This run uses the ASAP7 PDK with modified .lib files. The gates' delay, capacitance and power values were changed, so the results differ from those of the original ASAP7. The other PDK files (.lef, .gds, wire RC) are unchanged.

--- src/rtl/cache_types_pkg.sv ---
// Shared types for the L1 cache controller: FSM states, address split, mux selects.
package cache_types_pkg;

  localparam int TAG_W = 24;
  localparam int IDX_W = 3;
  localparam int OFF_W = 5;

  typedef enum logic [1:0] {
    IDLE      = 2'd0,
    COMPARE   = 2'd1,
    WRITEBACK = 2'd2,
    ALLOCATE  = 2'd3
  } state_t;

  typedef enum logic {
    PADDR_REQ    = 1'b0,
    PADDR_VICTIM = 1'b1
  } paddr_sel_t;

  typedef enum logic {
    DSEL_PMEM = 1'b0,
    DSEL_CPU  = 1'b1
  } data_sel_t;

  typedef struct packed {
    logic [TAG_W-1:0] tag;
    logic [IDX_W-1:0] index;
    logic [OFF_W-1:0] offset;
  } addr_t;

  function automatic addr_t split_addr(input logic [31:0] a);
    return addr_t'(a);
  endfunction

endpackage

--- src/rtl/cache_control.sv ---
// Control FSM for the direct-mapped, write-back, write-allocate L1 cache.
module cache_control
  import cache_types_pkg::*;
(
  input  logic             clk,
  input  logic             rst,
  input  logic             mem_read,
  input  logic             mem_write,
  input  logic [31:0]      mem_address,
  output logic             mem_resp,
  output logic             pmem_read,
  output logic             pmem_write,
  input  logic             pmem_resp,
  output logic             pmem_addr_sel,
  input  logic [TAG_W-1:0] tag_out,
  input  logic             valid_out,
  input  logic             dirty_out,
  output logic [IDX_W-1:0] arr_index,
  output logic             load_tag,
  output logic             load_valid,
  output logic             valid_in,
  output logic             load_dirty,
  output logic             dirty_in,
  output logic             load_data,
  output logic             data_sel,
  output logic             hit
);

  state_t state, state_nxt;
  logic   tag_match;

  // Index follows the CPU address in every state; the CPU holds it for the whole miss.
  assign arr_index = split_addr(mem_address).index;
  assign tag_match = valid_out && (tag_out == split_addr(mem_address).tag);

  always_ff @(posedge clk) begin
    if (rst) state <= IDLE;
    else     state <= state_nxt;
  end

  always_comb begin
    state_nxt = state;
    case (state)
      IDLE:      if (mem_read || mem_write) state_nxt = COMPARE;
      COMPARE: begin
        if (tag_match)                   state_nxt = IDLE;
        else if (valid_out && dirty_out) state_nxt = WRITEBACK;
        else                             state_nxt = ALLOCATE;
      end
      WRITEBACK: if (pmem_resp) state_nxt = ALLOCATE;
      ALLOCATE:  if (pmem_resp) state_nxt = COMPARE;
      default:   state_nxt = IDLE;
    endcase
  end

  // Gated by rst so pmem requests drop in the same cycle reset is raised.
  always_comb begin
    mem_resp      = 1'b0;
    pmem_read     = 1'b0;
    pmem_write    = 1'b0;
    pmem_addr_sel = PADDR_REQ;
    load_tag      = 1'b0;
    load_valid    = 1'b0;
    valid_in      = 1'b0;
    load_dirty    = 1'b0;
    dirty_in      = 1'b0;
    load_data     = 1'b0;
    data_sel      = DSEL_PMEM;
    hit           = 1'b0;
    if (!rst) begin
      case (state)
        COMPARE: begin
          hit = tag_match;
          if (tag_match) begin
            mem_resp = 1'b1;
            // A simultaneous read+write is handled as a write.
            if (mem_write) begin
              load_data  = 1'b1;
              data_sel   = DSEL_CPU;
              load_dirty = 1'b1;
              dirty_in   = 1'b1;
            end
          end
        end
        WRITEBACK: begin
          pmem_write    = 1'b1;
          pmem_addr_sel = PADDR_VICTIM;
          if (pmem_resp) begin
            load_dirty = 1'b1;
            dirty_in   = 1'b0;
          end
        end
        ALLOCATE: begin
          pmem_read     = 1'b1;
          pmem_addr_sel = PADDR_REQ;
          if (pmem_resp) begin
            load_data  = 1'b1;
            data_sel   = DSEL_PMEM;
            load_tag   = 1'b1;
            load_valid = 1'b1;
            valid_in   = 1'b1;
          end
        end
        default: ;
      endcase
    end
  end

  a_rw_exclusive: assert property (@(posedge clk) disable iff (rst)
    !(mem_read && mem_write));

  a_req_held: assert property (@(posedge clk) disable iff (rst)
    (state != IDLE) |-> (mem_read || mem_write));

  a_addr_stable: assert property (@(posedge clk) disable iff (rst)
    ((state != IDLE) && !mem_resp) |=> $stable(mem_address));

endmodule

--- config.mk ---
export PLATFORM = asap7
export DESIGN_NAME = cache_control
export DESIGN_NICKNAME = d
export VERILOG_FILES = /design/src/rtl/cache_types_pkg.sv /design/src/rtl/cache_control.sv
export SDC_FILE = /design/constraint.sdc
export NUM_CORES = 1
export LEC_CHECK = 0
export BUFFER_PORTS_ARGS = -buffer_cell BUFx4_ASAP7_75t_R
export CAP_MARGIN = 20
export CORE_MARGIN = 1
export CORE_UTILIZATION = 35
export CORNER = TC
export CTS_BUF_LIST = BUFx16f_ASAP7_75t_R
export CTS_CLUSTER_DIAMETER = 10
export CTS_CLUSTER_SIZE = 8
export DETAILED_ROUTE_END_ITERATION = 10
export PLACE_DENSITY = 0.92
export SLEW_MARGIN = 20
export SYNTH_ARGS = -nofsm -noshare
export SYNTH_HDL_FRONTEND = slang
export SYNTH_SLANG_ARGS = --single-unit
export TC_NLDM_LIB_FILES = /design/modified/asap7sc7p5t_AO_RVT_TT_nldm_211120.lib /design/modified/asap7sc7p5t_INVBUF_RVT_TT_nldm_220122.lib /design/modified/asap7sc7p5t_OA_RVT_TT_nldm_211120.lib /design/modified/asap7sc7p5t_SIMPLE_RVT_TT_nldm_211120.lib /design/modified/asap7sc7p5t_SEQ_RVT_TT_nldm_220123.lib
--- constraint.sdc ---
# times in ps, capacitances in fF
create_clock -name clk -period 250 [get_ports clk]
set_clock_uncertainty 5 [all_clocks]
set_input_delay 37.5 -clock clk [delete_from_list [all_inputs] [get_ports clk]]
set_output_delay 37.5 -clock clk [all_outputs]
set_load 5 [all_outputs]
--- asap7_excerpts/config.mk ---
# From asap7/config.mk (excerpt)
# A value set with ?= is a default, which the design's own settings replace.
export DONT_USE_CELLS          = *x1p*_ASAP7* *xp*_ASAP7*
export DONT_USE_CELLS          += SDF* ICG*
export MIN_ROUTING_LAYER       ?= M2
export MIN_CLK_ROUTING_LAYER   ?= M4
export MAX_ROUTING_LAYER       ?= M7
--- asap7_excerpts/tech.lef ---
# From asap7/lef/asap7_tech_1x_201209.lef (excerpt)
LAYER M2
  TYPE ROUTING ;
  DIRECTION HORIZONTAL ;
  WIDTH 0.018 ;
  PITCH 0.045 0.036 ;
END M2
LAYER M3
  TYPE ROUTING ;
  DIRECTION VERTICAL ;
  PITCH 0.036 ;
  WIDTH 0.018 ;
END M3
LAYER M4
  TYPE ROUTING ;
  DIRECTION HORIZONTAL ;
  PITCH 0.048 ;
  WIDTH 0.024 ;
END M4
LAYER M5
  TYPE ROUTING ;
  DIRECTION VERTICAL ;
  PITCH 0.048 ;
  WIDTH 0.024 ;
END M5
LAYER M6
  TYPE ROUTING ;
  DIRECTION HORIZONTAL ;
  PITCH 0.064 ;
  WIDTH 0.032 ;
END M6
LAYER M7
  TYPE ROUTING ;
  DIRECTION VERTICAL ;
  PITCH 0.064 ;
  WIDTH 0.032 ;
  TYPE ROUTING ;
  DIRECTION VERTICAL ;
END M7
# From asap7/lef/asap7sc7p5t_28_R_1x_220121a.lef (excerpt)
SITE asap7sc7p5t
  CLASS CORE ;
  SIZE 0.054 BY 0.270 ;
END asap7sc7p5t
--- asap7_excerpts/setRC.tcl ---
# From asap7/setRC.tcl (excerpt)
# kohm/um and fF/um, for estimates until the routed wires are extracted.
set_layer_rc -layer M2 -resistance 4.62311E-02 -capacitance 1.84542E-01
set_layer_rc -layer M3 -resistance 3.63251E-02 -capacitance 1.53955E-01
set_layer_rc -layer M4 -resistance 2.03083E-02 -capacitance 1.89434E-01
set_layer_rc -layer M5 -resistance 1.93005E-02 -capacitance 1.71593E-01
set_layer_rc -layer M6 -resistance 1.18619E-02 -capacitance 1.76146E-01
set_layer_rc -layer M7 -resistance 1.25311E-02 -capacitance 1.47030E-01
set_wire_rc -signal -resistance 3.23151E-02 -capacitance 1.73323E-01
set_wire_rc -clock -resistance 5.13971E-02 -capacitance 1.44549E-01
--- asap7_excerpts/modified/cells.lib ---
/* modified .lib: these are not the original PDK's values */
/* An excerpt, not the whole library; the values are the modified ones that the flow read. Cells:
   for some kinds of gate, the type with the most total area after synthesis of the first run. Some
   cells of the worst setup path after layout of the first run are included. Delay tables are given
   for some arcs of that path, cut to the rows and columns near its slews and loads. Of an arc's
   conditions, only those that set its delay on the path are kept. Further tables are examples, with
   their first few index points only. Units and nominal conditions, the same in each file, are given
   once. Everything else is left out. */
/* /design/modified/asap7sc7p5t_AO_RVT_TT_nldm_211120.lib (modified) */
library (asap7sc7p5t_AO_RVT_TT_nldm_211120) {
  delay_model : table_lookup;
  capacitive_load_unit (1,ff);
  leakage_power_unit : "1pW";
  time_unit : "1ps";
  voltage_unit : "1V";
  nom_voltage : 0.7;
  lu_table_template (delay_template_7x7_x1) {
    variable_1 : input_net_transition;
    variable_2 : total_output_net_capacitance;
  }
  cell (AO221x1_ASAP7_75t_R) {
    area : 0.1458;
    leakage_power () {
      value : 213.569;
    }
    pin (Y) {
      direction : output;
      function : "(A1 * A2) + (B1 * B2) + (C)";
      max_capacitance : 46.08;
      timing () {
        related_pin : "A1";
        timing_sense : positive_unate;
        timing_type : combinational;
        cell_rise (delay_template_7x7_x1) {
          index_1 ("5, 10");
          index_2 ("0.72, 1.44, 2.88");
          values ( \
            "24.7789, 28.4615, 34.7754", \
            "26.1732, 29.8525, 36.166" \
          );
        }
      }
    }
    pin (A1) {
      direction : input;
      capacitance : 0.438876;
    }
    pin (A2) {
      direction : input;
      capacitance : 0.406974;
    }
    pin (B1) {
      direction : input;
      capacitance : 0.481587;
    }
    pin (B2) {
      direction : input;
      capacitance : 0.451007;
    }
    pin (C) {
      direction : input;
      capacitance : 0.447942;
    }
  }
}
/* /design/modified/asap7sc7p5t_INVBUF_RVT_TT_nldm_220122.lib (modified) */
library (asap7sc7p5t_INVBUF_RVT_TT_nldm_211120) {
  lu_table_template (delay_template_7x7_x1) {
    variable_1 : input_net_transition;
    variable_2 : total_output_net_capacitance;
  }
  power_lut_template (power_template_7x7_x1) {
    variable_1 : input_transition_time;
    variable_2 : total_output_net_capacitance;
  }
  cell (BUFx12f_ASAP7_75t_R) {
    area : 0.26244;
    pin (Y) {
      direction : output;
      function : "A";
      max_capacitance : 368.64;
      timing () {
        related_pin : "A";
        timing_sense : positive_unate;
        timing_type : combinational;
        cell_fall (delay_template_7x7_x1) {
          index_1 ("5, 10, 20");
          index_2 ("5.76, 11.52, 23.04");
          values ( \
            "13.6526, 15.6354, 18.943", \
            "15.222, 17.2102, 20.5341", \
            "18.1629, 20.1438, 23.4447" \
          );
        }
      }
    }
    pin (A) {
      direction : input;
      capacitance : 2.67088;
    }
  }
  cell (BUFx2_ASAP7_75t_R) {
    area : 0.0729;
    leakage_power () {
      value : 141.883;
    }
    pin (Y) {
      direction : output;
      function : "A";
      max_capacitance : 92.16;
      internal_power () {
        related_pin : "A";
        rise_power (power_template_7x7_x1) {
          index_1 ("5, 10, 20");
          index_2 ("1.44, 2.88, 5.76");
          values ( \
            "0.278069, 0.291366, 0.303374", \
            "0.272237, 0.28443, 0.298029", \
            "0.260098, 0.267882, 0.276613" \
          );
        }
      }
    }
    pin (A) {
      direction : input;
      capacitance : 0.609078;
    }
  }
  cell (BUFx6f_ASAP7_75t_R) {
    area : 0.1458;
    pin (Y) {
      direction : output;
      function : "A";
      max_capacitance : 184.32;
      timing () {
        related_pin : "A";
        timing_sense : positive_unate;
        timing_type : combinational;
        cell_rise (delay_template_7x7_x1) {
          index_1 ("10, 20, 40");
          index_2 ("2.88, 5.76");
          values ( \
            "13.7927, 15.8226", \
            "16.5694, 18.591", \
            "20.7567, 22.8402" \
          );
        }
      }
    }
    pin (A) {
      direction : input;
      capacitance : 1.37127;
    }
  }
  cell (INVx1_ASAP7_75t_R) {
    area : 0.04374;
    leakage_power () {
      value : 55.7631;
    }
    pin (Y) {
      direction : output;
      function : "!A";
      max_capacitance : 46.08;
      timing () {
        related_pin : "A";
        timing_sense : negative_unate;
        timing_type : combinational;
        cell_rise (delay_template_7x7_x1) {
          index_1 ("5, 10, 20");
          index_2 ("0.72, 1.44, 2.88");
          values ( \
            "3.59172, 5.11745, 8.09926", \
            "4.52367, 6.04027, 9.00271", \
            "6.02846, 7.93967, 11.0056" \
          );
        }
      }
      internal_power () {
        related_pin : "A";
        rise_power (power_template_7x7_x1) {
          index_1 ("5, 10, 20");
          index_2 ("0.72, 1.44");
          values ( \
            "0.178717, 0.183393", \
            "0.170868, 0.17528", \
            "0.168117, 0.170905" \
          );
        }
      }
    }
    pin (A) {
      direction : input;
      capacitance : 0.613729;
    }
  }
}
/* /design/modified/asap7sc7p5t_OA_RVT_TT_nldm_211120.lib (modified) */
library (asap7sc7p5t_OA_RVT_TT_nldm_211120) {
  lu_table_template (delay_template_7x7_x1) {
    variable_1 : input_net_transition;
    variable_2 : total_output_net_capacitance;
  }
  cell (OAI21x1_ASAP7_75t_R) {
    area : 0.11664;
    pin (Y) {
      direction : output;
      function : "(!A1 * !A2) + (!B)";
      max_capacitance : 46.08;
      timing () {
        related_pin : "A2";
        timing_sense : negative_unate;
        timing_type : combinational;
        cell_rise (delay_template_7x7_x1) {
          index_1 ("20, 40");
          index_2 ("1.44, 2.88");
          values ( \
            "9.2927, 12.3423", \
            "11.5624, 15.0705" \
          );
        }
      }
    }
    pin (A1) {
      direction : input;
      capacitance : 1.52399;
    }
    pin (A2) {
      direction : input;
      capacitance : 1.30492;
    }
    pin (B) {
      direction : input;
      capacitance : 1.71345;
    }
  }
  cell (OAI22x1_ASAP7_75t_R) {
    area : 0.1458;
    leakage_power () {
      value : 200.576;
    }
    pin (Y) {
      direction : output;
      function : "(!A1 * !A2) + (!B1 * !B2)";
      max_capacitance : 46.08;
    }
    pin (A1) {
      direction : input;
      capacitance : 1.46627;
    }
    pin (A2) {
      direction : input;
      capacitance : 1.65523;
    }
    pin (B1) {
      direction : input;
      capacitance : 1.34088;
    }
    pin (B2) {
      direction : input;
      capacitance : 1.53685;
    }
  }
}
/* /design/modified/asap7sc7p5t_SIMPLE_RVT_TT_nldm_211120.lib (modified) */
library (asap7sc7p5t_SIMPLE_RVT_TT_nldm_211120) {
  lu_table_template (delay_template_7x7_x1) {
    variable_1 : input_net_transition;
    variable_2 : total_output_net_capacitance;
  }
  power_lut_template (power_template_7x7_x1) {
    variable_1 : input_transition_time;
    variable_2 : total_output_net_capacitance;
  }
  cell (AND3x1_ASAP7_75t_R) {
    area : 0.08748;
    leakage_power () {
      value : 164.239;
    }
    pin (Y) {
      direction : output;
      function : "(A * B * C)";
      max_capacitance : 46.08;
      timing () {
        related_pin : "A";
        timing_sense : positive_unate;
        timing_type : combinational;
        cell_rise (delay_template_7x7_x1) {
          index_1 ("5, 10, 20");
          index_2 ("0.72, 1.44");
          values ( \
            "15.5513, 18.2368", \
            "16.4713, 19.1904", \
            "18.5062, 21.1471" \
          );
        }
      }
    }
    pin (A) {
      direction : input;
      capacitance : 0.548472;
    }
    pin (B) {
      direction : input;
      capacitance : 0.514304;
    }
    pin (C) {
      direction : input;
      capacitance : 0.51363;
    }
  }
  cell (NAND2x1_ASAP7_75t_R) {
    area : 0.08748;
    leakage_power () {
      value : 143.24;
    }
    pin (Y) {
      direction : output;
      function : "(!A) + (!B)";
      max_capacitance : 46.08;
      timing () {
        related_pin : "A";
        timing_sense : negative_unate;
        timing_type : combinational;
        cell_rise (delay_template_7x7_x1) {
          index_1 ("5, 10");
          index_2 ("0.72, 1.44");
          values ( \
            "9.02808, 11.6069", \
            "10.5205, 13.184" \
          );
        }
      }
    }
    pin (A) {
      direction : input;
      capacitance : 1.14861;
    }
    pin (B) {
      direction : input;
      capacitance : 1.14878;
    }
  }
  cell (NOR2x1_ASAP7_75t_R) {
    area : 0.08748;
    leakage_power () {
      value : 137.866;
    }
    pin (Y) {
      direction : output;
      function : "(!A * !B)";
      max_capacitance : 46.08;
      timing () {
        related_pin : "A";
        timing_sense : negative_unate;
        timing_type : combinational;
        cell_rise (delay_template_7x7_x1) {
          index_1 ("5, 10");
          index_2 ("0.72, 1.44, 2.88");
          values ( \
            "4.74803, 6.18335, 9.01095", \
            "5.51725, 6.9639, 9.8062" \
          );
        }
      }
    }
    pin (A) {
      direction : input;
      capacitance : 1.01137;
    }
    pin (B) {
      direction : input;
      capacitance : 1.02735;
    }
  }
  cell (OR3x1_ASAP7_75t_R) {
    area : 0.08748;
    pin (Y) {
      direction : output;
      function : "(A) + (B) + (C)";
      max_capacitance : 46.08;
      timing () {
        related_pin : "A";
        timing_sense : positive_unate;
        timing_type : combinational;
        cell_fall (delay_template_7x7_x1) {
          index_1 ("10, 20");
          index_2 ("0.72, 1.44, 2.88");
          values ( \
            "19.8213, 22.4822, 26.8637", \
            "21.9454, 24.5997, 28.976" \
          );
        }
      }
    }
    pin (A) {
      direction : input;
      capacitance : 0.768962;
    }
    pin (B) {
      direction : input;
      capacitance : 0.718981;
    }
    pin (C) {
      direction : input;
      capacitance : 0.719352;
    }
  }
  cell (OR4x1_ASAP7_75t_R) {
    area : 0.10206;
    leakage_power () {
      value : 132.352;
    }
    pin (Y) {
      direction : output;
      function : "(A) + (B) + (C) + (D)";
      max_capacitance : 46.08;
      timing () {
        related_pin : "A";
        timing_sense : positive_unate;
        timing_type : combinational;
        cell_fall (delay_template_7x7_x1) {
          index_1 ("5, 10, 20, 40");
          index_2 ("0.72, 1.44");
          values ( \
            "23.5014, 26.523", \
            "24.0829, 27.0944", \
            "25.8072, 28.8254", \
            "30.0493, 33.0462" \
          );
        }
      }
      timing () {
        related_pin : "D";
        timing_sense : positive_unate;
        timing_type : combinational;
        cell_fall (delay_template_7x7_x1) {
          index_1 ("5, 10");
          index_2 ("0.72, 1.44");
          values ( \
            "27.1388, 30.1512", \
            "27.8866, 30.8897" \
          );
        }
      }
    }
    pin (A) {
      direction : input;
      capacitance : 0.775028;
    }
    pin (B) {
      direction : input;
      capacitance : 0.717411;
    }
    pin (C) {
      direction : input;
      capacitance : 0.71211;
    }
    pin (D) {
      direction : input;
      capacitance : 0.737402;
    }
  }
  cell (XOR2x2_ASAP7_75t_R) {
    area : 0.16038;
    leakage_power () {
      value : 344.585;
    }
    pin (Y) {
      direction : output;
      function : "(A * !B) + (!A * B)";
      max_capacitance : 92.16;
      timing () {
        related_pin : "B";
        timing_sense : positive_unate;
        timing_type : combinational;
        when : "!A";
        cell_fall (delay_template_7x7_x1) {
          index_1 ("5, 10");
          index_2 ("1.44, 2.88, 5.76");
          values ( \
            "17.1056, 19.4618, 23.3006", \
            "17.9732, 20.3239, 24.1701" \
          );
        }
      }
      internal_power () {
        related_pin : "B";
        when : "!A";
        rise_power (power_template_7x7_x1) {
          index_1 ("5, 10");
          index_2 ("1.44, 2.88");
          values ( \
            "0.223807, 0.230806", \
            "0.220639, 0.228025" \
          );
        }
      }
    }
    pin (A) {
      direction : input;
      capacitance : 0.966879;
    }
    pin (B) {
      direction : input;
      capacitance : 1.02063;
    }
  }
}
/* /design/modified/asap7sc7p5t_SEQ_RVT_TT_nldm_220123.lib (modified) */
library (asap7sc7p5t_SEQ_RVT_TT_nldm_220123) {
  lu_table_template (delay_template_7x7) {
    variable_1 : input_net_transition;
    variable_2 : total_output_net_capacitance;
  }
  cell (DFFHQNx1_ASAP7_75t_R) {
    area : 0.2916;
    leakage_power () {
      value : 445.69;
    }
    pin (QN) {
      direction : output;
      function : "IQN";
      max_capacitance : 46.08;
      timing () {
        related_pin : "CLK";
        timing_sense : non_unate;
        timing_type : rising_edge;
        cell_rise (delay_template_7x7) {
          index_1 ("5, 10");
          index_2 ("0.72, 1.44, 2.88");
          values ( \
            "37.0396, 40.8892, 47.159", \
            "38.4029, 42.2569, 48.528" \
          );
        }
      }
    }
    pin (CLK) {
      direction : input;
      capacitance : 0.455747;
    }
    pin (D) {
      direction : input;
      capacitance : 0.536469;
    }
    ff (IQN,IQNN) {
      clocked_on : "CLK";
      next_state : "!D";
    }
  }
}
Results with the modified .lib:
After elaboration in Yosys (flattened, before gate mapping)
Index checks and enable logic that the tools add are counted.
- muxes and demuxes: 26
- div/mod/pow operators: 0
- $lt $le $gt $ge: 0
- bitwise logic cells: 0
- reduce and logical (&&, ||, !) cells: 5
- shifts and indexed selects: 0
- add/sub/neg operators: 0
- multiply operators: 0
- equality and inequality tests: 7
- operator list (cell ; number):
    24-bit equality test ; 1
    1-bit 2-to-1 mux ; 19
    2-bit 2-to-1 mux ; 4
    2-bit case mux with 4 select lines ; 1
    2-bit inequality test, second input constant ; 3
    2-bit equality test, second input constant ; 2
    1-bit case mux with 2 select lines ; 2
    3-bit AND reduction ; 1
    2-bit by 1-bit equality test with 1-bit output, second input constant ; 1
    1-bit logical AND ; 2
    2-bit zero test ; 1
    1-bit logical OR ; 1
- logic and storage cells: 39
- memories kept: 0
- memory bits (read-only): 0
- register bits after elaboration: 2
- memory bits (writable): 0
- output and inout bits: 15
- bits in latches: 0
- input port bits: 63

Longest topological paths before layout
Gate-level depths: netlist of the first run.
- depth in word-level cells: 5
- depth in mapped cells: 7
- mapped depth without buffers: 6

Least setup slack after synthesis of the first run
OpenSTA, ideal clock, no wires.
- kind: in2out
- start point: input port mem_address[29]
- end point: output port dirty_in
- path slack: -11.9 ps
- stages on the path: 7
- buffers on the path: 1
- arrival time: 219.4 ps
- required time: 207.5 ps
- cell sequence: XOR2x2 OR4x1 OR4x1 OR3x1 OR4x2 NOR2x1 BUFx2
- word-level cells in the longest chain between the ends: 5
- RTL lines (element ; line ; RTL):
    start: declaration ; cache_control.sv:9 ; input logic [31:0] mem_address,
    24-bit equality test ; cache_control.sv:34 ; assign tag_match = valid_out && (tag_out == split_addr(mem_address).tag);
    1-bit logical AND ; cache_control.sv:34 ;
    1-bit 2-to-1 mux (2 in series) ; n/a ;
    1-bit 2-to-1 mux ; cache_control.sv:70 ; if (!rst) begin
    end: declaration ; cache_control.sv:23 ; output logic dirty_in,
No other way between the ends.

Final worst setup path of the first run
- start point: input port mem_address[21]
- end point: output port load_data
- word-level cells in the longest chain between the ends: 5
- RTL lines (element ; line ; RTL):
    24-bit equality test ; cache_control.sv:34 ;
    1-bit logical AND ; cache_control.sv:34 ;
    1-bit 2-to-1 mux ; cache_control.sv:74 ; if (tag_match) begin
    1-bit case mux with 2 select lines ; cache_control.sv:71 ; case (state)
    1-bit 2-to-1 mux ; cache_control.sv:70 ;
    end: declaration ; cache_control.sv:24 ; output logic load_data,
No other way between the ends.

Use of the excerpt's cells after synthesis of the first run
- instances and area (cell type ; number ; area (sq um)):
    XOR2x2 ; 11 ; 1.764
    INVx1 ; 20 ; 0.875
    BUFx2 ; 10 ; 0.729
    OAI22x1 ; 5 ; 0.729
    AO221x1 ; 4 ; 0.583
    DFFHQNx1 ; 2 ; 0.583
    OR4x1 ; 5 ; 0.510
    OAI21x1 ; 3 ; 0.350
    NAND2x1 ; 3 ; 0.262
    NOR2x1 ; 3 ; 0.262
    AND3x1 ; 2 ; 0.175
    OR3x1 ; 1 ; 0.087
    other types (8) ; 11 ; 1.356
    all cells ; 80 ; 8.267

Cell delays on the worst setup path of the routed design of the first run
With extracted wires. A load is pins plus wire; the timer also models wire resistance, so a delay can differ from the table's value at that load.
- kind: in2out
- arrival at the input port: 37.5 ps
- arc by arc (cell type ; pins ; edge in and out ; wire delay to the input (ps) ; slew at the input (ps) ; fanout ; output load (fF) ; arc delay (ps) ; output arrival (ps)):
    BUFx12f ; A->Y ; fall->fall ; 0.2 ; 0.6 ; 1 ; 1.15 ; 10.7 ; 48.3
    XOR2x2 ; B->Y ; fall->fall ; 0.1 ; 4.7 ; 1 ; 0.94 ; 16.2 ; 64.7
    OR4x1 ; D->Y ; fall->fall ; 0.1 ; 6.5 ; 1 ; 1.01 ; 28.5 ; 93.3
    OR4x1 ; A->Y ; fall->fall ; 0.1 ; 11.8 ; 1 ; 0.82 ; 24.8 ; 118.2
    OR3x1 ; A->Y ; fall->fall ; 0.1 ; 10.8 ; 2 ; 1.62 ; 23.1 ; 141.4
    OR4x2 ; C->Y ; fall->fall ; 0.1 ; 13.6 ; 5 ; 7.70 ; 45.8 ; 187.3
    OAI21x1 ; A2->Y ; fall->rise ; 1.3 ; 31.1 ; 1 ; 1.45 ; 10.5 ; 199.1
    BUFx6f ; A->Y ; rise->rise ; 0.1 ; 13.6 ; 1 ; 5.28 ; 16.2 ; 215.4
- arrival time: 216.1 ps
- required time: 207.5 ps
- path slack: -8.6 ps

Results with the modified .lib:
==> flow_metrics.tcl, run 1 <==
set metrics [dict create \
    status "finished, violations left" \
    failed_checks "setup timing" \
    drc_errors 0 \
    required_ps 208 \
    largest_registers "state: 2 flops" \
    ys_top_cells_by_area "XOR2x2 (21%), INVx1 (11%), BUFx2 (8.8%)" \
    regToRegSetupSlack_ps 105 \
    syn_area_per_cell_sq_um 0.103 \
    postLayoutCellArea_sq_um 17.7 \
    fp.dieH_microns 6.86 \
    max-vdd-ir-drop_mv 11.6 \
    cts_hold_buffers 0 \
    synth_top_area_share_pct 21.3 \
    worst_skew_late_latency_ps 28 \
    r2r_end "state[0]" \
    drt-wirelength-per-cell_microns 1.50 \
    die_area_sq_um 47.1 \
    antenna_cells_inserted 0 \
    synth_largest_area_cell "XOR2x2" \
    critPathSlowestCell "OR4x2" \
    seq_area_frac_synth_pct 7.05 \
    drive_above_1_share_pct 69.2 \
    ctsHtreeMaxLevel 1 \
    critical-path-top-cell-by-count "OR4x1" \
    power_density_nw_per_um2 14200 \
    setup_slack_ps -8.57 \
    grt_usage_pct 7.29 \
    dp.cells 176 \
    syn-cell-area_sq_um 8.27 \
    crit_path_end_kind "output port" \
    max_freq_mhz 3870 \
    final_cell_count_no_fill 180 \
    critPathMaxStageDelay_ps 46 \
    leakagePower_nw 21.6 \
    drt-pass1-iter-count 2 \
    ys_dominant_reg_cell "DFFHQNx1" \
    setup.worst_path.start_class "input port" \
    synthMostInstantiatedCell "INVx1" \
    gr_ovfl_total 0 \
    clockRootBuffer "BUFx16f" \
    timing.reg2reg.worst_path_depth 3 \
    slew_headroom_pct 84.8 \
    initial_core_util_pct 37.5 \
    synth_commonest_cells "INVx1 (20), XOR2x2 (11), BUFx2 (10)" \
    hpwl_microns 259 \
    finalSetupViolCount 6 \
    synthDistinctLibCells 20 \
    cts.sink_count 2 \
    tritoncts "built" \
    timing.final.crit_period_ps 259 \
    detailroute.via_count 953 \
    synth.ff_latch_count 2 \
    ant_nets 0 \
    mappedNetlistNets 143 \
    timing_worst_slew_pin_value_ps 48.6 \
    timing_hold_violations_final 0 \
    placement_rows 17 \
    largest_register_ff_count 2 \
    crit_path_capture "load_data" \
    top_register "state" \
    worst_setup_path_startpoint "mem_address[21]" \
    area_growth_syn_to_layout_pct 114 \
    die_w_microns 6.86 \
    netlist_instances 80 \
    drt_iter0_markers 22 \
    first_pass_grt_wire_length_microns 451 \
    hold_class "in2reg" \
    maxCapViolations 0 \
    grt_pass1_vias 1085 \
    floorplan_core_area_sq_um 22.1 \
    async_flop_share_pct 0 \
    cp_cell_sequence "BUFx12f, XOR2x2, OR4x1, OR4x1, OR3x1, OR4x2, OAI21x1, BUFx6f" \
    fin_nets 211 \
    path_class "in2out" \
    holdWs_ps 29.8 \
    reg_to_reg_startpoint "state[1]" \
    cts.path.max_buffers 2 \
    io_pins 78 \
    maxSlewViolCount 0 \
    finalSetupTns_ps -43.1 \
    timing.critical_path.arrival_ps 216 \
    timing.final.crit_share_pct 103 \
    worst_setup_hold_path_clk_slew_ps 5 \
    grt_setup_unrepaired "yes" \
    placedInstanceArea_sq_um 15.9 \
    totalWireLength_microns 270 \
    buffer_ports.inserted 66 \
    synth.yosys.warnings 1 \
    drt-vias-per-instance 5.29 \
    grt_max_degree 6 \
    cts_made_buffers 3 \
    globalplace.congestion 0.490 \
    cp_max_fo 5 \
]
==> report_power, final <==
group / leakage [nW] / internal (mW) / switching, mW / total [mW]
Sequential: 0.886 / 0.0221 / 0.00136 / 0.0235
Combinational: 19.1 / 0.0602 / 0.0216 / 0.0819
Clock: 1.60 / 0.132 / 0.0144 / 0.147
Total: 21.6 / 0.214 / 0.0374 / 0.252
==> routing by layer <==
metal	wire, microns	part of all wire (%)	track usage, %
M3	122	45	14.3
M4	42	16	6.00
M2	76	28	11.4
M6	0	0	0
M5	28	10	4.29
M7	0	0	0
==> final cells by class <==
type	instances	area, sq um
timing repair buffer	73	8.05
multi-input combinational	48	6.23
fill	113	4.33
tap	34	0.991
clock buffer	3	0.962
inverter	20	0.919
sequential	2	0.583
==> repair_timing <==
item | in CTS | in global routing
gates resized for setup | 36 | 1
pin swaps | 13 | 2
setup buffers | 1 | 0
endpoints found under the setup margin | 6 | 6
==> critical path: cells and delay by family <==
kind	cells	cell delay [ps]
AND/OR/NAND/NOR	4	122
buffers and inverters	2	27
XOR/XNOR	1	16
AO/OA/AOI/OAI	1	11
==> metrics by stage <==
stage	util (%)	worst slack, ps	total power, mW
3_5_place_dp	72.1	-28.5	0.102
4_1_cts	80.3	-10.8	0.252
2_1_floorplan	-	0.325	0.0591
6_report	80.4	-8.57	0.252
5_1_grt	80.4	-12.2	0.255
3_3_place_gp	72.1	-27.2	0.101
==> placed cells by master, fill, tap and decap left out, drive strengths merged, types with 3 or more instances in the layout <==
cell	n
NOR2	3
OAI22	5
AO221	4
INV	20
NAND2	3
OR4	6
XOR2	11
AO22	3
BUF	76
OAI21	3
==> how the worst min path moves through the flow <==
stage / start / to / slack (ps) / cells after the start
floorplan: rst / state[1] / 37 / 2
global placement: state[0] / state[1] / 55 / 2
detailed placement: state[0] / state[1] / 56 / 2
CTS: rst / state[1] / 29 / 3
global route: rst / state[1] / 31 / 3
finish: rst / state[1] / 30 / 3
==> logic make-up after synthesis <==
group	count (synthesis)	share of synthesized area, %
buffers and inverters	30	19.4
AOI/OAI and AO/OA	20	32.5
and+or+nand+nor	17	19.8
DFF	2	7.05
xor gates and xnor gates	11	21.3
No activity file was read; power rests on OpenSTA's default activity.
==> run 2: changes to the inputs <==
Settings changed: CAP_MARGIN 20 to 5, CELL_PAD_IN_SITES_DETAIL_PLACEMENT from default to 0, CELL_PAD_IN_SITES_GLOBAL_PLACEMENT from default to 1, CORE_ASPECT_RATIO from default to 0.6, CORE_UTILIZATION 35 to 22, GPL_TIMING_DRIVEN from default to 0.
Results with the modified .lib:
==> flow_metrics.tcl, run 2 (synthesis results as in run 1) <==
set metrics [dict create \
    buffer_ports.inserted 69 \
    slew_headroom_pct 85.1 \
    critical_path_cell_count 9 \
    top_register "state" \
    critical-path-top-cell-by-count "BUFx6f" \
    first_pass_grt_wire_length_microns 473 \
    ant_nets 0 \
    drc_errors 0 \
    critical_path.n_buffers_inverters 3 \
    leakagePower_nw 23.0 \
    failed_checks "setup timing" \
    cts.sink_count 2 \
    detailroute.via_count 1029 \
    p_seq_share_pct 9.2 \
    fp.dieH_microns 6.75 \
    grt_setup_unrepaired "yes" \
    grt_usage_pct 5.59 \
    status "finished, violations left" \
    largest_register_ff_count 2 \
    die_w_microns 9.91 \
    tritoncts "built" \
    cp_cell_sequence "BUFx6f, XOR2x2, OR4x1, OR4x1, OR3x1, OR4x2, NOR2x2, BUFx6f, BUFx6f" \
    mostFrequentLayoutCell "BUFx4" \
    wl_m2_microns 105 \
    totalWireLength_microns 292 \
    initial_core_util_pct 22.8 \
    net-switching-power_mw 0.0394 \
    hold_class "in2reg" \
    setup.worst_path.start_class "input port" \
    critPathMaxStageDelay_ps 46 \
    timing_hold_violations_final 0 \
    worst_setup_hold_path_clk_slew_ps 5 \
    gr_ovfl_total 0 \
    clockRootBuffer "BUFx16f" \
    globalplace.congestion 0.503 \
    hpwl_microns 264 \
    part_of_the_power_in_combinational_logic_pct 33.5 \
    worst_skew_late_latency_ps 28 \
    drt-vias-per-instance 5.47 \
    drt-pass1-iter-count 4 \
    timing.final.crit_share_pct 108 \
    ctsHtreeMaxLevel 1 \
    die_area_sq_um 66.9 \
    timing.critical_path.arrival_ps 227 \
    detailroute.wirelength.m4_microns 40 \
    layout_common_cells "BUFx4 (48), INVx1 (16), BUFx4f (13)" \
    regToRegSetupSlack_ps 105 \
    cts_made_buffers 3 \
    floorplan_core_area_sq_um 36.2 \
    clockPowerShare_pct 57.3 \
    crit_path_end_kind "output port" \
    switching_share_pct 15.4 \
    grt_max_degree 6 \
    wl_m3_microns 120 \
    drive_above_1_share_pct 70.8 \
    crit_family "simple AND/OR/NAND/NOR gates" \
    placement_rows 17 \
    max_freq_mhz 3710 \
    placedInstanceArea_sq_um 16.6 \
    io_pins 78 \
    fin_nets 219 \
    fin_util_pct 51.1 \
    finalSetupViolCount 6 \
    timing.final.crit_period_ps 270 \
    path_class "in2out" \
    timing_worst_slew_pin_value_ps 47.7 \
    holdWs_ps 29.8 \
    maxCapViolations 0 \
    grt_pass1_vias 1116 \
    layout.filler_cells 187 \
    cts.path.max_buffers 2 \
    postLayoutCellArea_sq_um 18.5 \
    required_ps 208 \
    timing.reg2reg.worst_path_depth 3 \
    maxSlewViolCount 0 \
    setup_slack_ps -19.6 \
    area_growth_syn_to_layout_pct 124 \
    critPathSlowestCell "OR4x2" \
    drt-wirelength-per-cell_microns 1.55 \
    multi_input_area_sq_um 6.21 \
    cp_max_fo 5 \
    max-vdd-ir-drop_mv 3.16 \
    antenna_cells_inserted 0 \
    largest_registers "state: 2 flops" \
    cts_hold_buffers 0 \
    power_density_nw_per_um2 13800 \
    whs_path_depth 3 \
    power.internal_mw 0.217 \
    layout.area.seq_sq_um 0.583 \
    drt_iter0_markers 3 \
]
-- run 2: cell count changes in the layout (fill, tap and decap cells not counted), moves of 2 or more --
cell,change
BUFx2,+8
BUFx6f,+2
BUFx3,-6
BUFx4,+4
-- run 2: per-layer routing --
layer  GRT usage (%)  part of all wire [%]
M6                 0                     0
M2              10.6                    36
M7                 0                     0
M5              2.48                   8.9
M4              4.06                    14
M3              10.5                    41
-- run 2: power by group through the flow --
stage | Clock (mW) | Combinational [mW] | Sequential [mW]
5_1_grt | 0.149 | 0.0880 | 0.0237
4_1_cts | 0.147 | 0.0850 | 0.0235
6_report | 0.147 | 0.0856 | 0.0236
2_1_floorplan | 0 | 0.0356 | 0.0235
3_3_place_gp | 0 | 0.0802 | 0.0238
3_5_place_dp | 0 | 0.0808 | 0.0237
-- run 2: worst paths after layout --
check,start,end
setup reg to reg,state[1],state[0]
hold / removal,rst,state[1]
hold reg to reg,state[0],state[1]
setup / recovery,tag_out[13],dirty_in
-- run 2: tightest hold or removal path, delay by kind of cell --
kind | cells | cell delay, ps
buf+inv | 2 | 25
compound gates | 1 | 9
-- run 2: stage by stage --
step / TNS (ps) / instances / total power, mW / setup WS, ps
after floorplan: 0 / 80 / 0.0591 / 0.325
after global placement: -190 / 183 / 0.104 / -38.6
after detailed placement: -195 / 183 / 0.104 / -39.5
after CTS: -103 / 187 / 0.256 / -21.5
after global routing: -119 / 188 / 0.261 / -25.4
final: -86.9 / 188 / 0.256 / -19.6
-- run 2: repair_timing --
item | in CTS | in global routing
setup buffers | 1 | 1
pin swaps | 13 | 4
endpoints found under the setup margin | 6 | 6
resized for setup | 28 | 7
-- run 2: cell type report --
| class | count | area share (%) |
|---|---|---|
| Tap cell | 34 | 5.36 |
| Clock buffer | 3 | 5.21 |
| Inverter | 20 | 5.05 |
| Timing Repair Buffer | 71 | 42.9 |
| Sequential cell | 2 | 3.15 |
| Buffer | 10 | 4.73 |
| Multi-Input combinational cell | 48 | 33.6 |
==> run 3: changes to the inputs <==
Settings changed: MAX_ROUTING_LAYER from default to M5, RECOVER_POWER from default to 25, SLEW_MARGIN 20 to 40.
Results with the modified .lib:
==> flow_metrics.tcl, run 3 (synthesis results as in run 1) <==
set metrics [dict create \
    design_power_total_mw 0.255 \
    area_growth_syn_to_layout_pct 122 \
    postLayoutCellArea_sq_um 18.4 \
    finalSetupTns_ps -86.1 \
    hold_class "in2reg" \
    timing.critical_path.arrival_ps 227 \
    worst_skew_late_latency_ps 28 \
    setup.worst_path.start_class "input port" \
    drt-wirelength-per-cell_microns 1.55 \
    holdPathEnd "state[1]" \
    cts_made_buffers 3 \
    first_pass_grt_wire_length_microns 469 \
    drt-vias-per-instance 5.47 \
    grt_max_degree 6 \
    timing_hold_violations_final 0 \
    crit_path_end_kind "output port" \
    failed_checks "setup timing" \
    initial_core_util_pct 22.8 \
    floorplan_core_area_sq_um 36.2 \
    path_class "in2out" \
    max_freq_mhz 3710 \
    holdWs_ps 29.8 \
    cp_max_fo 5 \
    worst_setup_hold_path_clk_slew_ps 5 \
    reg_to_reg_startpoint "state[1]" \
    whs_path_depth 3 \
    die_area_sq_um 66.9 \
    hpwl_microns 264 \
    top_register "state" \
    dp_slack_ps -39.6 \
    detailroute.via_count 1029 \
    drt_iter0_markers 11 \
    required_ps 208 \
    timing.final.crit_period_ps 269 \
    max-vdd-ir-drop_mv 3.15 \
    drt-pass1-iter-count 4 \
    io_pins 78 \
    setup_slack_ps -19.4 \
    timing.final.crit_share_pct 108 \
    maxCapViolations 0 \
    buffer_ports.inserted 69 \
    finalSetupViolCount 6 \
    cts.sink_count 2 \
    die_w_microns 9.91 \
    clockRootBuffer "BUFx16f" \
    leakagePower_nw 22.8 \
    grt_usage_pct 7.29 \
    status "finished, violations left" \
    mostFrequentLayoutCell "BUFx4" \
    maxSlewViolCount 0 \
    placement_rows 17 \
    r2r_end "state[0]" \
    totalWireLength_microns 291 \
    layout_common_cells "BUFx4 (48), INVx1 (16), BUFx4f (13)" \
    gr_ovfl_total 0 \
    drive_above_1_share_pct 70.8 \
    timing.reg2reg.worst_path_depth 3 \
    fp.dieH_microns 6.75 \
    grt_setup_unrepaired "yes" \
    largest_register_ff_count 2 \
    ctsHtreeMaxLevel 1 \
    regToRegSetupSlack_ps 105 \
    fin_nets 219 \
    largest_registers "state: 2 flops" \
    power_density_nw_per_um2 13900 \
    globalplace.congestion 0.555 \
    drc_errors 0 \
    placedInstanceArea_sq_um 16.6 \
    tritoncts "built" \
    ant_nets 0 \
    holdCritStartpoint "rst" \
    slew_headroom_pct 85.1 \
    layout.filler_cells 185 \
    timing_worst_slew_pin_value_ps 47.8 \
    cts.path.max_buffers 2 \
    grt_pass1_vias 1124 \
    antenna_cells_inserted 0 \
]
run 3: final cells by class:
class | count | area [sq um] | share of cell area (%)
Buffer | 10 | 0.875 | 4.76
Timing Repair Buffer | 71 | 7.81 | 42.5
Multi-Input combinational cell | 48 | 6.21 | 33.8
Clock buffer | 3 | 0.962 | 5.24
Inverter | 20 | 0.933 | 5.08
Tap cell | 34 | 0.991 | 5.40
Sequential cell | 2 | 0.583 | 3.17
run 3: critical path, cell delays in order:
cell and delay [ps]:
BUFx6f 11, XOR2x2 16, OR4x1 28, OR4x1 26, OR3x1 24, OR4x2 46, NOR2x2 8, BUFx6f 13
BUFx6f 14
run 3: metal layers:
metal	vias to the layer above	wire length (microns)	track usage [%]
M3	80	110	9.57
M6	0	0	-
M1	419	-	-
M4	40	34	3.45
M2	490	111	11.1
M7	-	0	-
M5	0	34	3.65
run 3: per-stage QoR:
step / util (%) / cells
3_3_place_gp: 45.8 / 183
2_1_floorplan: - / 80
5_1_grt: 50.8 / 188
3_5_place_dp: 45.8 / 183
4_1_cts: 50.2 / 187
6_report: 50.8 / 188
run 3: timing repair:
item	4_1_cts	5_1_grt
endpoints found under the setup margin	6	6
setup buffers	1	1
resized for setup	27	7
pin swaps	13	4
hold buffers	0	0
run 3: where the power goes:
| group | internal (mW) | total [mW] | switching (mW) |
|---|---|---|---|
| Combinational | 0.0615 | 0.0848 | 0.0233 |
| Clock | 0.132 | 0.147 | 0.0147 |
| Sequential | 0.0221 | 0.0236 | 0.00143 |
| Total | 0.216 | 0.255 | 0.0394 |
run 3: how the worst max path moves through the flow:
stage                          startpoint        to  slack (ps)
after floorplan           mem_address[29]  dirty_in         0.3
after global placement    mem_address[29]  dirty_in         -39
after detailed placement  mem_address[29]  dirty_in         -40
after CTS                 mem_address[21]  dirty_in         -22
after global routing          tag_out[13]  dirty_in         -25
final                         tag_out[13]  dirty_in         -19
